**config.mk**
```make
export PLATFORM = asap7
export DESIGN_NAME = dispatch_queue_flat
export DESIGN_NICKNAME = d
export VERILOG_FILES = /design/src/rtl/dispatch_queue_if.sv /design/src/rtl/dispatch_queue.sv /design/src/flat_wrapper.sv
export SDC_FILE = /design/constraint.sdc
export NUM_CORES = 2
export LEC_CHECK = 0
export BUFFER_PORTS_ARGS = -buffer_cell BUFx2_ASAP7_75t_R
export CORE_MARGIN = 1.2
export CORE_UTILIZATION = 35
export CORNER = TC
export DETAILED_ROUTE_END_ITERATION = 7
export GPL_ROUTABILITY_DRIVEN = 0
export PLACE_DENSITY_LB_ADDON = 0.12
export SETUP_SLACK_MARGIN = 2.0
export SYNTH_ARGS = -nofsm -noshare
export SYNTH_HDL_FRONTEND = slang
export SYNTH_SLANG_ARGS = --single-unit
```
**constraint.sdc**
```tcl
# times in ps, capacitances in fF
create_clock -name clock_i -period 1150 [get_ports clock_i]
set_input_delay 57.5 -clock clock_i [delete_from_list [all_inputs] [get_ports clock_i]]
set_output_delay 57.5 -clock clock_i [all_outputs]
set_load 2 [all_outputs]
```
**src/rtl/dispatch_queue_if.sv**
```systemverilog
// Handshake bundle between decode, the dispatch queue and the reservation station.
// Parameters must match those of the dispatch_queue instance that uses it.
interface dispatch_queue_if #(
  parameter int queueWidth = 302,
  parameter int DQIdxBits  = 3
);
  logic                  flush_i;
  logic                  enable_i;
  logic [queueWidth-1:0] inst_i;
  logic                  rsFull_i;
  logic                  stall_o;
  logic                  enable_o;
  logic [queueWidth-1:0] inst_o;
  logic [DQIdxBits:0]    count_o;

  // Decode / pipeline-control side: drives the bundle and flush, observes the issue port.
  modport master (
    output flush_i, enable_i, inst_i, rsFull_i,
    input  stall_o, enable_o, inst_o, count_o
  );

  // Queue side.
  modport slave (
    input  flush_i, enable_i, inst_i, rsFull_i,
    output stall_o, enable_o, inst_o, count_o
  );
endinterface

```
**src/rtl/dispatch_queue.sv**
```systemverilog
// Instruction dispatch FIFO between decode and one reservation station.
// Holds 2**DQIdxBits decoded bundles and issues at most one per cycle through a
// registered enable/data pair, absorbing reservation-station back-pressure.
// Optional feature: define DQ_BYPASS_EN to let a bundle arriving at an empty,
// unblocked queue go straight to the output register (1-cycle latency).
module dispatch_queue #(
  parameter int queueWidth = 302,
  parameter int DQIdxBits  = 3,
  parameter int DQInstance = 0
) (
  input logic             clock_i,
  input logic             reset_i,
  dispatch_queue_if.slave dq
);

  localparam int Depth = 2 ** DQIdxBits;
  localparam logic [DQIdxBits:0] FullCount = (DQIdxBits+1)'(Depth);

  logic [queueWidth-1:0] r_mem [Depth];
  logic [DQIdxBits-1:0]  r_wrPtr;
  logic [DQIdxBits-1:0]  r_rdPtr;
  logic [DQIdxBits:0]    r_count;
  logic                  r_enable;
  logic [queueWidth-1:0] r_inst;

  logic w_full;
  logic w_pushReq;
  logic w_pop;
  logic w_bypass;
  logic w_push;

  // The instance number only selects debug logging; no hardware depends on it.
  if (DQInstance < 0) begin : g_invalidInstance
  end

  // Full is decoded from the count register, so it reflects only the start-of-cycle state
  // and a full queue needs one drained cycle before it accepts again.
  assign w_full    = (r_count == FullCount);
  assign w_pushReq = dq.enable_i && !w_full && !dq.flush_i;
  assign w_pop     = (r_count != '0) && !dq.rsFull_i && !dq.flush_i;

`ifdef DQ_BYPASS_EN
  assign w_bypass  = (r_count == '0) && dq.enable_i && !dq.rsFull_i && !dq.flush_i;
`else
  assign w_bypass  = 1'b0;
`endif

  // A bypassed bundle never touches the array.
  assign w_push = w_pushReq && !w_bypass;

  // Storage array: written only on an accepted push; contents need no reset.
  always_ff @(posedge clock_i) begin
    if (w_push) begin
      r_mem[r_wrPtr] <= dq.inst_i;
    end
  end

  // Pointers and occupancy; flush drops everything, including a same-cycle push or pop.
  always_ff @(posedge clock_i or posedge reset_i) begin
    if (reset_i) begin
      r_wrPtr <= '0;
      r_rdPtr <= '0;
      r_count <= '0;
    end else if (dq.flush_i) begin
      r_wrPtr <= '0;
      r_rdPtr <= '0;
      r_count <= '0;
    end else begin
      if (w_push) begin
        r_wrPtr <= r_wrPtr + DQIdxBits'(1);
      end
      if (w_pop) begin
        r_rdPtr <= r_rdPtr + DQIdxBits'(1);
      end
      case ({w_push, w_pop})
        2'b10:   r_count <= r_count + (DQIdxBits+1)'(1);
        2'b01:   r_count <= r_count - (DQIdxBits+1)'(1);
        default: r_count <= r_count;
      endcase
    end
  end

  // Registered issue port: one enable pulse per transferred bundle, data held otherwise.
  always_ff @(posedge clock_i or posedge reset_i) begin
    if (reset_i) begin
      r_enable <= 1'b0;
      r_inst   <= '0;
    end else if (dq.flush_i) begin
      r_enable <= 1'b0;
    end else if (w_pop) begin
      r_enable <= 1'b1;
      r_inst   <= r_mem[r_rdPtr];
    end else if (w_bypass) begin
      r_enable <= 1'b1;
      r_inst   <= dq.inst_i;
    end else begin
      r_enable <= 1'b0;
    end
  end

  assign dq.stall_o  = w_full;
  assign dq.enable_o = r_enable;
  assign dq.inst_o   = r_inst;
  assign dq.count_o  = r_count;

endmodule

```
**src/flat_wrapper.sv**
```systemverilog
// flat-port wrapper written by rule: the top's interface ports become plain ports
module dispatch_queue_flat 
#(
  parameter int queueWidth = 302,
  parameter int DQIdxBits  = 3,
  parameter int DQInstance = 0
)
  (clock_i, reset_i, dq_flush_i, dq_enable_i, dq_inst_i, dq_rsFull_i, dq_stall_o, dq_enable_o, dq_inst_o, dq_count_o);
  dispatch_queue_if #(.queueWidth(queueWidth), .DQIdxBits(DQIdxBits)) dq_i ();
  input logic clock_i;
  input logic reset_i;
  input wire logic [$bits(dq_i.flush_i)-1:0] dq_flush_i;
  input wire logic [$bits(dq_i.enable_i)-1:0] dq_enable_i;
  input wire logic [$bits(dq_i.inst_i)-1:0] dq_inst_i;
  input wire logic [$bits(dq_i.rsFull_i)-1:0] dq_rsFull_i;
  output wire logic [$bits(dq_i.stall_o)-1:0] dq_stall_o;
  output wire logic [$bits(dq_i.enable_o)-1:0] dq_enable_o;
  output wire logic [$bits(dq_i.inst_o)-1:0] dq_inst_o;
  output wire logic [$bits(dq_i.count_o)-1:0] dq_count_o;
  assign dq_i.flush_i = dq_flush_i;
  assign dq_i.enable_i = dq_enable_i;
  assign dq_i.inst_i = dq_inst_i;
  assign dq_i.rsFull_i = dq_rsFull_i;
  assign dq_stall_o = dq_i.stall_o;
  assign dq_enable_o = dq_i.enable_o;
  assign dq_inst_o = dq_i.inst_o;
  assign dq_count_o = dq_i.count_o;
  dispatch_queue #(.queueWidth(queueWidth), .DQIdxBits(DQIdxBits), .DQInstance(DQInstance)) u_core (.clock_i(clock_i), .reset_i(reset_i), .dq(dq_i));
endmodule
```
**asap7_excerpts/config.mk**
```make
# Excerpt of asap7/config.mk
# A value set with ?= is a default, which the design's own settings replace.
export DONT_USE_CELLS          = *x1p*_ASAP7* *xp*_ASAP7*
export DONT_USE_CELLS          += SDF* ICG*
export MIN_ROUTING_LAYER       ?= M2
export MIN_CLK_ROUTING_LAYER   ?= M4
export MAX_ROUTING_LAYER       ?= M7
```
**asap7_excerpts/tech.lef**
```lef
# Excerpt of asap7/lef/asap7_tech_1x_201209.lef
LAYER M2
  TYPE ROUTING ;
  DIRECTION HORIZONTAL ;
  WIDTH 0.018 ;
  PITCH 0.045 0.036 ;
END M2
LAYER M3
  TYPE ROUTING ;
  DIRECTION VERTICAL ;
  PITCH 0.036 ;
  WIDTH 0.018 ;
END M3
LAYER M4
  TYPE ROUTING ;
  DIRECTION HORIZONTAL ;
  PITCH 0.048 ;
  WIDTH 0.024 ;
END M4
LAYER M5
  TYPE ROUTING ;
  DIRECTION VERTICAL ;
  PITCH 0.048 ;
  WIDTH 0.024 ;
END M5
LAYER M6
  TYPE ROUTING ;
  DIRECTION HORIZONTAL ;
  PITCH 0.064 ;
  WIDTH 0.032 ;
END M6
LAYER M7
  TYPE ROUTING ;
  DIRECTION VERTICAL ;
  PITCH 0.064 ;
  WIDTH 0.032 ;
  TYPE ROUTING ;
  DIRECTION VERTICAL ;
END M7
# Excerpt of asap7/lef/asap7sc7p5t_28_R_1x_220121a.lef
SITE asap7sc7p5t
  CLASS CORE ;
  SIZE 0.054 BY 0.270 ;
END asap7sc7p5t
```
**asap7_excerpts/setRC.tcl**
```tcl
# Excerpt of asap7/setRC.tcl
# Resistance in kohm and capacitance in fF, per um of wire. Final timing uses extracted values instead.
set_layer_rc -layer M2 -resistance 4.62311E-02 -capacitance 1.84542E-01
set_layer_rc -layer M3 -resistance 3.63251E-02 -capacitance 1.53955E-01
set_layer_rc -layer M4 -resistance 2.03083E-02 -capacitance 1.89434E-01
set_layer_rc -layer M5 -resistance 1.93005E-02 -capacitance 1.71593E-01
set_layer_rc -layer M6 -resistance 1.18619E-02 -capacitance 1.76146E-01
set_layer_rc -layer M7 -resistance 1.25311E-02 -capacitance 1.47030E-01
set_wire_rc -signal -resistance 3.23151E-02 -capacitance 1.73323E-01
set_wire_rc -clock -resistance 5.13971E-02 -capacitance 1.44549E-01
```
**asap7_excerpts/cells.lib**
```liberty
/* Excerpt of the cell library that the flow read, with its values unchanged. Cells: for some kinds
   of gate, the type with the most total area after synthesis. It also covers part of the worst
   setup path after layout. Some of that path's arcs have their delay table, in full. Of an arc's
   conditions, only those that set its delay on the path are kept. Units and nominal conditions, the
   same in each file, are given once. Everything else is left out. */
/* asap7/lib/NLDM/asap7sc7p5t_AO_RVT_TT_nldm_211120.lib.gz */
library (asap7sc7p5t_AO_RVT_TT_nldm_211120) {
  delay_model : table_lookup;
  capacitive_load_unit (1,ff);
  leakage_power_unit : "1pW";
  time_unit : "1ps";
  voltage_unit : "1V";
  nom_temperature : 25;
  nom_voltage : 0.7;
  operating_conditions (PVT_0P7V_25C) {
    process : 1;
    temperature : 25;
    voltage : 0.7;
  }
  lu_table_template (delay_template_7x7_x1) {
    variable_1 : input_net_transition;
    variable_2 : total_output_net_capacitance;
  }
  cell (AO21x1_ASAP7_75t_R) {
    area : 0.08748;
    leakage_power () {
      value : 121.333;
    }
    pin (Y) {
      direction : output;
      function : "(A1 * A2) + (B)";
      max_capacitance : 46.08;
      timing () {
        related_pin : "B";
        timing_sense : positive_unate;
        timing_type : combinational;
        when : "(!A1 * A2)";
        cell_rise (delay_template_7x7_x1) {
          index_1 ("5, 10, 20, 40, 80, 160, 320");
          index_2 ("0.72, 1.44, 2.88, 5.76, 11.52, 23.04, 46.08");
          values ( \
            "13.7514, 16.8361, 22.6744, 34.1131, 56.8478, 102.229, 192.947", \
            "15.5146, 18.6053, 24.4576, 35.9069, 58.6537, 104.035, 194.757", \
            "18.483, 21.5831, 27.4473, 38.9215, 61.6826, 107.088, 197.803", \
            "22.6296, 25.7789, 31.7062, 43.225, 65.9805, 111.4, 202.116", \
            "28.2606, 31.4882, 37.377, 48.9099, 71.7842, 117.224, 207.939", \
            "35.554, 38.9825, 44.9759, 56.4801, 79.2972, 124.937, 215.767", \
            "44.4972, 48.3504, 54.6345, 66.1689, 88.9844, 134.457, 225.524" \
          );
        }
      }
    }
    pin (A1) {
      direction : input;
      capacitance : 0.556025;
    }
    pin (A2) {
      direction : input;
      capacitance : 0.57002;
    }
    pin (B) {
      direction : input;
      capacitance : 0.570737;
    }
  }
}
/* asap7/lib/NLDM/asap7sc7p5t_INVBUF_RVT_TT_nldm_220122.lib.gz */
library (asap7sc7p5t_INVBUF_RVT_TT_nldm_211120) {
  lu_table_template (delay_template_7x7_x1) {
    variable_1 : input_net_transition;
    variable_2 : total_output_net_capacitance;
  }
  cell (BUFx6f_ASAP7_75t_R) {
    area : 0.1458;
    pin (Y) {
      direction : output;
      function : "A";
      max_capacitance : 184.32;
      timing () {
        related_pin : "A";
        timing_sense : positive_unate;
        timing_type : combinational;
        cell_rise (delay_template_7x7_x1) {
          index_1 ("5, 10, 20, 40, 80, 160, 320");
          index_2 ("2.88, 5.76, 11.52, 23.04, 46.08, 92.16, 184.32");
          values ( \
            "14.6889, 17.1104, 21.3629, 29.3102, 44.8283, 75.684, 137.297", \
            "16.4199, 18.8364, 23.095, 31.0416, 46.5694, 77.4367, 139.047", \
            "19.7255, 22.1322, 26.3731, 34.3126, 49.7557, 80.5637, 142.182", \
            "24.7103, 27.1907, 31.4782, 39.4574, 54.9336, 85.8037, 147.427", \
            "31.5073, 34.1041, 38.4662, 46.4557, 61.9693, 92.7839, 154.335", \
            "40.4254, 43.3018, 47.886, 55.9021, 71.342, 102.21, 164.215", \
            "51.7087, 55.0676, 60.1395, 68.4044, 83.7605, 114.497, 176.085" \
          );
        }
      }
    }
    pin (A) {
      direction : input;
      capacitance : 1.20287;
    }
  }
}
/* asap7/lib/NLDM/asap7sc7p5t_SEQ_RVT_TT_nldm_220123.lib */
library (asap7sc7p5t_SEQ_RVT_TT_nldm_220123) {
  lu_table_template (delay_template_7x7) {
    variable_1 : input_net_transition;
    variable_2 : total_output_net_capacitance;
  }
  cell (DFFASRHQNx1_ASAP7_75t_R) {
    area : 0.37908;
    pin (QN) {
      direction : output;
      function : "IQN";
      max_capacitance : 46.08;
      timing () {
        related_pin : "CLK";
        timing_sense : non_unate;
        timing_type : rising_edge;
        cell_rise (delay_template_7x7) {
          index_1 ("5, 10, 20, 40, 80, 160, 320");
          index_2 ("0.72, 1.44, 2.88, 5.76, 11.52, 23.04, 46.08");
          values ( \
            "51.286, 56.4726, 65.0016, 79.1087, 103.387, 149.391, 240.437", \
            "53.0107, 58.1956, 66.7304, 80.8384, 105.117, 151.12, 242.151", \
            "56.3661, 61.5683, 70.0939, 84.197, 108.496, 154.343, 245.679", \
            "61.9452, 67.1315, 75.668, 89.7751, 114.05, 160.054, 251.087", \
            "69.8395, 75.034, 83.5705, 97.6775, 121.97, 167.944, 259.157", \
            "80.5917, 85.7686, 94.3048, 108.414, 132.658, 178.637, 269.669", \
            "94.6007, 99.7828, 108.309, 122.414, 146.703, 192.672, 283.54" \
          );
        }
      }
    }
    pin (CLK) {
      direction : input;
      capacitance : 0.462899;
    }
    pin (D) {
      direction : input;
      capacitance : 0.561679;
    }
    pin (RESETN) {
      direction : input;
      capacitance : 0.73979;
    }
    pin (SETN) {
      direction : input;
      capacitance : 1.07945;
    }
    ff (IQN,IQNN) {
      clear : "!SETN";
      clocked_on : "CLK";
      next_state : "!D";
      preset : "!RESETN";
    }
  }
  cell (DFFHQNx1_ASAP7_75t_R) {
    area : 0.2916;
    leakage_power () {
      value : 229.737;
    }
    pin (QN) {
      direction : output;
      function : "IQN";
      max_capacitance : 46.08;
    }
    pin (CLK) {
      direction : input;
      capacitance : 0.474736;
    }
    pin (D) {
      direction : input;
      capacitance : 0.558822;
    }
    ff (IQN,IQNN) {
      clocked_on : "CLK";
      next_state : "!D";
    }
  }
}
/* asap7/lib/NLDM/asap7sc7p5t_SIMPLE_RVT_TT_nldm_211120.lib.gz */
library (asap7sc7p5t_SIMPLE_RVT_TT_nldm_211120) {
  cell (AND4x1_ASAP7_75t_R) {
    area : 0.10206;
    leakage_power () {
      value : 92.1278;
    }
    pin (Y) {
      direction : output;
      function : "(A * B * C * D)";
      max_capacitance : 46.08;
    }
    pin (A) {
      direction : input;
      capacitance : 0.59462;
    }
    pin (B) {
      direction : input;
      capacitance : 0.552521;
    }
    pin (C) {
      direction : input;
      capacitance : 0.549304;
    }
    pin (D) {
      direction : input;
      capacitance : 0.567779;
    }
  }
}
```
== The excerpt's cells in the synthesized netlist ==
Instances and area
  DFFHQNx1: number 2416, total area 704.506 µm²
  AO21x1: number 2422, total area 211.877 µm²
  AND4x1: number 1211, total area 123.595 µm²
  DFFASRHQNx1: number 313, total area 118.652 µm²
  BUFx6f: number 63, total area 9.185 µm²
  types not in the excerpt (24): number 9103, total area 750.141 µm²
  all cells: number 15528, total area 1917.955 µm²

== Slew, load and delay along the final worst setup path ==
Extracted parasitics: loads include the wires, and delays are computed at the effective capacitance, not at the whole load.
Launch
  path type: reg-to-reg
  clock arrival at the launching flip-flop: 124.6 ps
Arc by arc
  DFFASRHQNx1: timing arc CLK to QN, transitions rise to rise, input wire delay 0.0 ps, slew at the input 15.0 ps, load capacitance 1.92 fF, cell delay 62.7 ps
  BUFx6f: timing arc A to Y, transitions rise to rise, input wire delay 0.1 ps, slew at the input 31.0 ps, load capacitance 89.26 fF, cell delay 60.6 ps
  BUFx3: timing arc A to Y, transitions rise to rise, input wire delay 47.7 ps, slew at the input 208.1 ps, load capacitance 44.95 fF, cell delay 90.0 ps
  BUFx3: timing arc A to Y, transitions rise to rise, input wire delay 29.8 ps, slew at the input 176.2 ps, load capacitance 56.82 fF, cell delay 103.1 ps
  BUFx6f: timing arc A to Y, transitions rise to rise, input wire delay 25.1 ps, slew at the input 204.8 ps, load capacitance 92.73 fF, cell delay 80.1 ps
  AND4x1: timing arc A to Y, transitions rise to rise, input wire delay 66.2 ps, slew at the input 251.1 ps, load capacitance 0.58 fF, cell delay 60.8 ps
  BUFx2: timing arc A to Y, transitions rise to rise, input wire delay 0.0 ps, slew at the input 17.9 ps, load capacitance 0.61 fF, cell delay 19.6 ps
  AO21x1: timing arc B to Y, transitions rise to rise, input wire delay 0.0 ps, slew at the input 7.3 ps, load capacitance 0.61 fF, cell delay 14.1 ps
  BUFx2: timing arc A to Y, transitions rise to rise, input wire delay 0.0 ps, slew at the input 14.1 ps, load capacitance 0.60 fF, cell delay 18.4 ps
At the end point
  arrival time: 803.1 ps
  required time: 1263.0 ps
  slack: 460.0 ps

==> results.md <==
- Clock sinks: between 2000 and 3000
- Total track usage: 0.116
- Fraction of layout cells with a size suffix above 1: 0.295
- Initial core utilization: 0.352
- Most area-consuming cells after synthesis: DFFHQNx1 (37%), AO21x1 (11%), AND4x1 (6.4%), OA21x2 (6.4%), OR4x1 (6.4%)
- Clock latency on the worst-skew pair: roughly 130 ps
- Num CTS Buffers: ~170
- HP Class: input pin to flop
- Detail Placement HPWL: about 31000 um
- M3 usage: 0.240
- Worst slack at placement: roughly 560 ps
- Pwr Density: approximately 4400 nW/um^2
- # diodes: 0
- Final net count: about 17000
- Clk pwr share: 0.295
- Worst EP required: 1263 ps
- Die Ht: ~76 um
- Postcts setup bufs: 0
- Avg WL per Cell: roughly 3.3 um
- CP endpoint kind: flop
- Pleak: 1950 nW
- Switching share of total power: 0.298
- H-tree depth: 4
- Placed instance area: 1910 sq um
- Mapped Area: 1920 sq um
- Vias/cell: 8.30
- Largest net degree at the start of global routing: 155
- Hold EP: u_core.r_mem[6][248]
- Comb power frac: 0.284
- Startpoint types: flop
- Core ar.: approximately 5500 sq um
- Synthesized flop and latch total: between 2000 and 3000
- Final Hold Vio Count: 0
- Final setup vio count: 0
- Synthesized area per cell: between 0.1 and 0.15 sq um
- Synth top area share: 0.367
- Yosys warns: 1
- CTS max path bufs: 4
- Initial detailed-routing violation count: 3247
- Worst-case reg-to-reg path depth: 8
- Hold Path Origin: dq_inst_i[248]
- Clock skew: about 13 ps
- Crit-path max FO: 116
- M4 GRT Util: 0.0187
- Layout Cells excl Fill: 18056
- Die X: between 70 and 80 um
- Std-Cell Rows: 273
- Synthesized netlist cell count: 15528
- Worst setup margin: between 400 and 500 ps
- Register area: 823 sq um
- Worst hold stages: 6
- Root Buffer: BUFx16f
- FF-to-FF End: u_core.r_mem[6][202]
- Outcome: complete, but fails checks
- Setup_tns: 0 ps
- DRC: 0
- GRT Max-Usage Layer: M2
- Slowest cell on crit path: BUFx3
- Max stage delay on crit path: 103 ps
- DRT Wirelength: between 50000 and 60000 um
- Hold Slack: 32.8 ps
- Slew @ Worst Pin: 375 ps
- Violated checks: max-slew violations
- Design Power: 9.38 mW
- Crit-path cells: BUFx6f, BUFx3, BUFx3, BUFx6f, AND4x1, BUFx2, AO21x1, BUFx2
- R2r startpoint: u_core.r_wrPtr[0]
- P_int: approximately 6.6 mW
- Vias: 149933
- Part of the power in registers: 0.421
- Post-synthesis sequential area ratio: 0.429
- Antenna viol nets, final: 0
- Number of global-route vias before repair: between 100k and 150k
- Die Footprint: just under 6000 sq um
- Post-route cell area: around 2100 sq um
- Slew headroom: -0.171
- CP arrival: ~800 ps
- M2 Use GR: 0.289
- WS Path Type: flop to flop
- P_sw: between 2 and 3 mW
- CTS tree: built
- # placed instances: around 16000
- Slew Limit Fails: about 160
- Multi-input logic area: approximately 860 sq um
- First-pass GRT wire length: between 80000 and 90000 um
- Post-layout util: 0.391
- Internal reg-to-reg setup slack: 460 ps
- Clock-pin slew on the worst setup and hold paths: 17 ps
- Distinct cells, synth: 29
- Ports: around 620
- FMAX: between 1000 and 1500 MHz
- Total iterations of the first detailed-routing run: 6
- Peak supply drop: about 1900 uV
- Crit path time final: 690 ps
- Area leader, netlist: DFFHQNx1
- Fill cells: ~27000
- RSZ-0062 raised after global routing: false
- Crit share post-route: 0.600
- P&R area growth vs syn: 11.2%
- GRT Residual Overflow: 0
- Input/output buffers: 614
- Max Cap Viol: 0
==> how the worst max path moves through the flow <==
stage                           end                 start  cells after the start  slack, ps
3_3_place_gp   u_core.r_mem[4][202]     u_core.r_wrPtr[0]                      6        562
2_1_floorplan  u_core.dq.count_o[0]               reset_i                      1        225
6_report       u_core.r_mem[6][202]     u_core.r_wrPtr[0]                      8        460
3_5_place_dp   u_core.r_mem[7][283]  u_core.dq.count_o[2]                      7        563
4_1_cts        u_core.r_mem[4][200]     u_core.r_wrPtr[0]                      8        545
5_1_grt        u_core.r_mem[6][202]     u_core.r_wrPtr[0]                      8        472
==> routing by layer <==
| layer | vias to the layer above | wire length (um) |
|---|---|---|
| M3 | 7273 | 29100 |
| M1 | 55601 | - |
| M5 | 2 | 1020 |
| M2 | 86315 | 25400 |
| M7 | - | 0 |
| M6 | 0 | 1 |
| M4 | 742 | 4200 |
==> power groups by stage <==
stage | logic, mW | registers, mW | clock network (mW)
final | 2.66 | 3.95 | 2.77
after global routing | 2.80 | 3.97 | 2.87
after CTS | 2.66 | 3.96 | 2.78
after detailed placement | 2.54 | 4.04 | 0
after global placement | 2.53 | 4.05 | 0
after floorplan | 2.10 | 3.97 | 0
==> flip-flops by register name (all words and copies together) (netlist names) <==
signal	flops
u_core.dq.enable_o	1
u_core.r_wrPtr	3
u_core.r_rdPtr	3
u_core.dq.inst_o	302
u_core.dq.count_o	4
u_core.r_mem	2416
==> layout by cell type, fill, tap and decap left out, types with 2 or more instances in the layout <==
master / count
INVx1: 2733
AO21x1: 2422
DFFHQNx1: 2416
BUFx2: 2413
AND4x1: 1211
OA21x2: 1210
OR4x1: 1209
NAND2x1: 909
NOR2x1: 612
OA211x2: 607
DFFASRHQNx1: 313
TIEHIx1: 313
OA31x2: 303
BUFx24: 163
BUFx3: 160
BUFx6f: 78
BUFx10: 49
BUFx4f: 28
BUFx16f: 17
INVx3: 13
AND3x1: 9
AND2x2: 8
OR3x1: 5
BUFx8: 4
OR2x2: 3
AND5x1: 3
INVx8: 3
CKINVDCx12: 3
OR3x2: 2
CKINVDCx20: 2
INVx5: 2
==> area by class of cell <==
class | count | area share
clock inverter | 26 | 0.00217
timing repair buffer | 2640 | 0.0963
multi-input combinational | 8521 | 0.401
clock buffer | 272 | 0.0406
inverter | 2734 | 0.0561
tie | 313 | 0.00642
sequential | 2729 | 0.386
tap | 821 | 0.0112
==> synth_stat cells <==
cell type / n
NAND2x1: 909
AO211x2: 1
AND3x4: 1
BUFx6f: 63
OA31x2: 303
AND3x1: 9
AND4x1: 1211
OA211x2: 607
OR4x1: 1209
DFFASRHQNx1: 313
BUFx3: 97
TIEHIx1: 1
AND2x2: 8
INVx1: 2734
AO221x1: 1
AO31x2: 1
OR3x1: 5
AND5x1: 3
XNOR2x2: 1
BUFx2: 1383
OR3x2: 2
DFFHQNx1: 2416
OR2x2: 3
OA21x2: 1210
FAx1: 1
NAND3x1: 1
NOR2x1: 612
OR5x1: 1
AO21x1: 2422
==> cell families (layout without fill, tap and decap cells) <==
logic type,after synthesis,in the layout,share of synthesized area
buffers and inverters,4277,5672,0.124
other,1,313,0.0000228
AO/OA/AOI/OAI,4545,4545,0.247
flip-flops,2729,2729,0.429
AND/OR/NAND/NOR,3974,3974,0.200
adder cells (fa/ha/maj),1,1,0.000106
XOR/XNOR,1,1,0.0000836
==> worst max-delay path, delay by kind of cell (launching register included) <==
kind / cells / cell delay (ps)
compound gates: 1 / 14
flops: 1 / 63
buf+inv: 6 / 372
simple gates: 1 / 61
==> timing repair <==
action                                 in CTS  in global routing
endpoints found under the hold margin    2561                  0
hold buffers                             1759                  0
gates resized for setup                     0                  0
(Power assumes the default switching activity.)
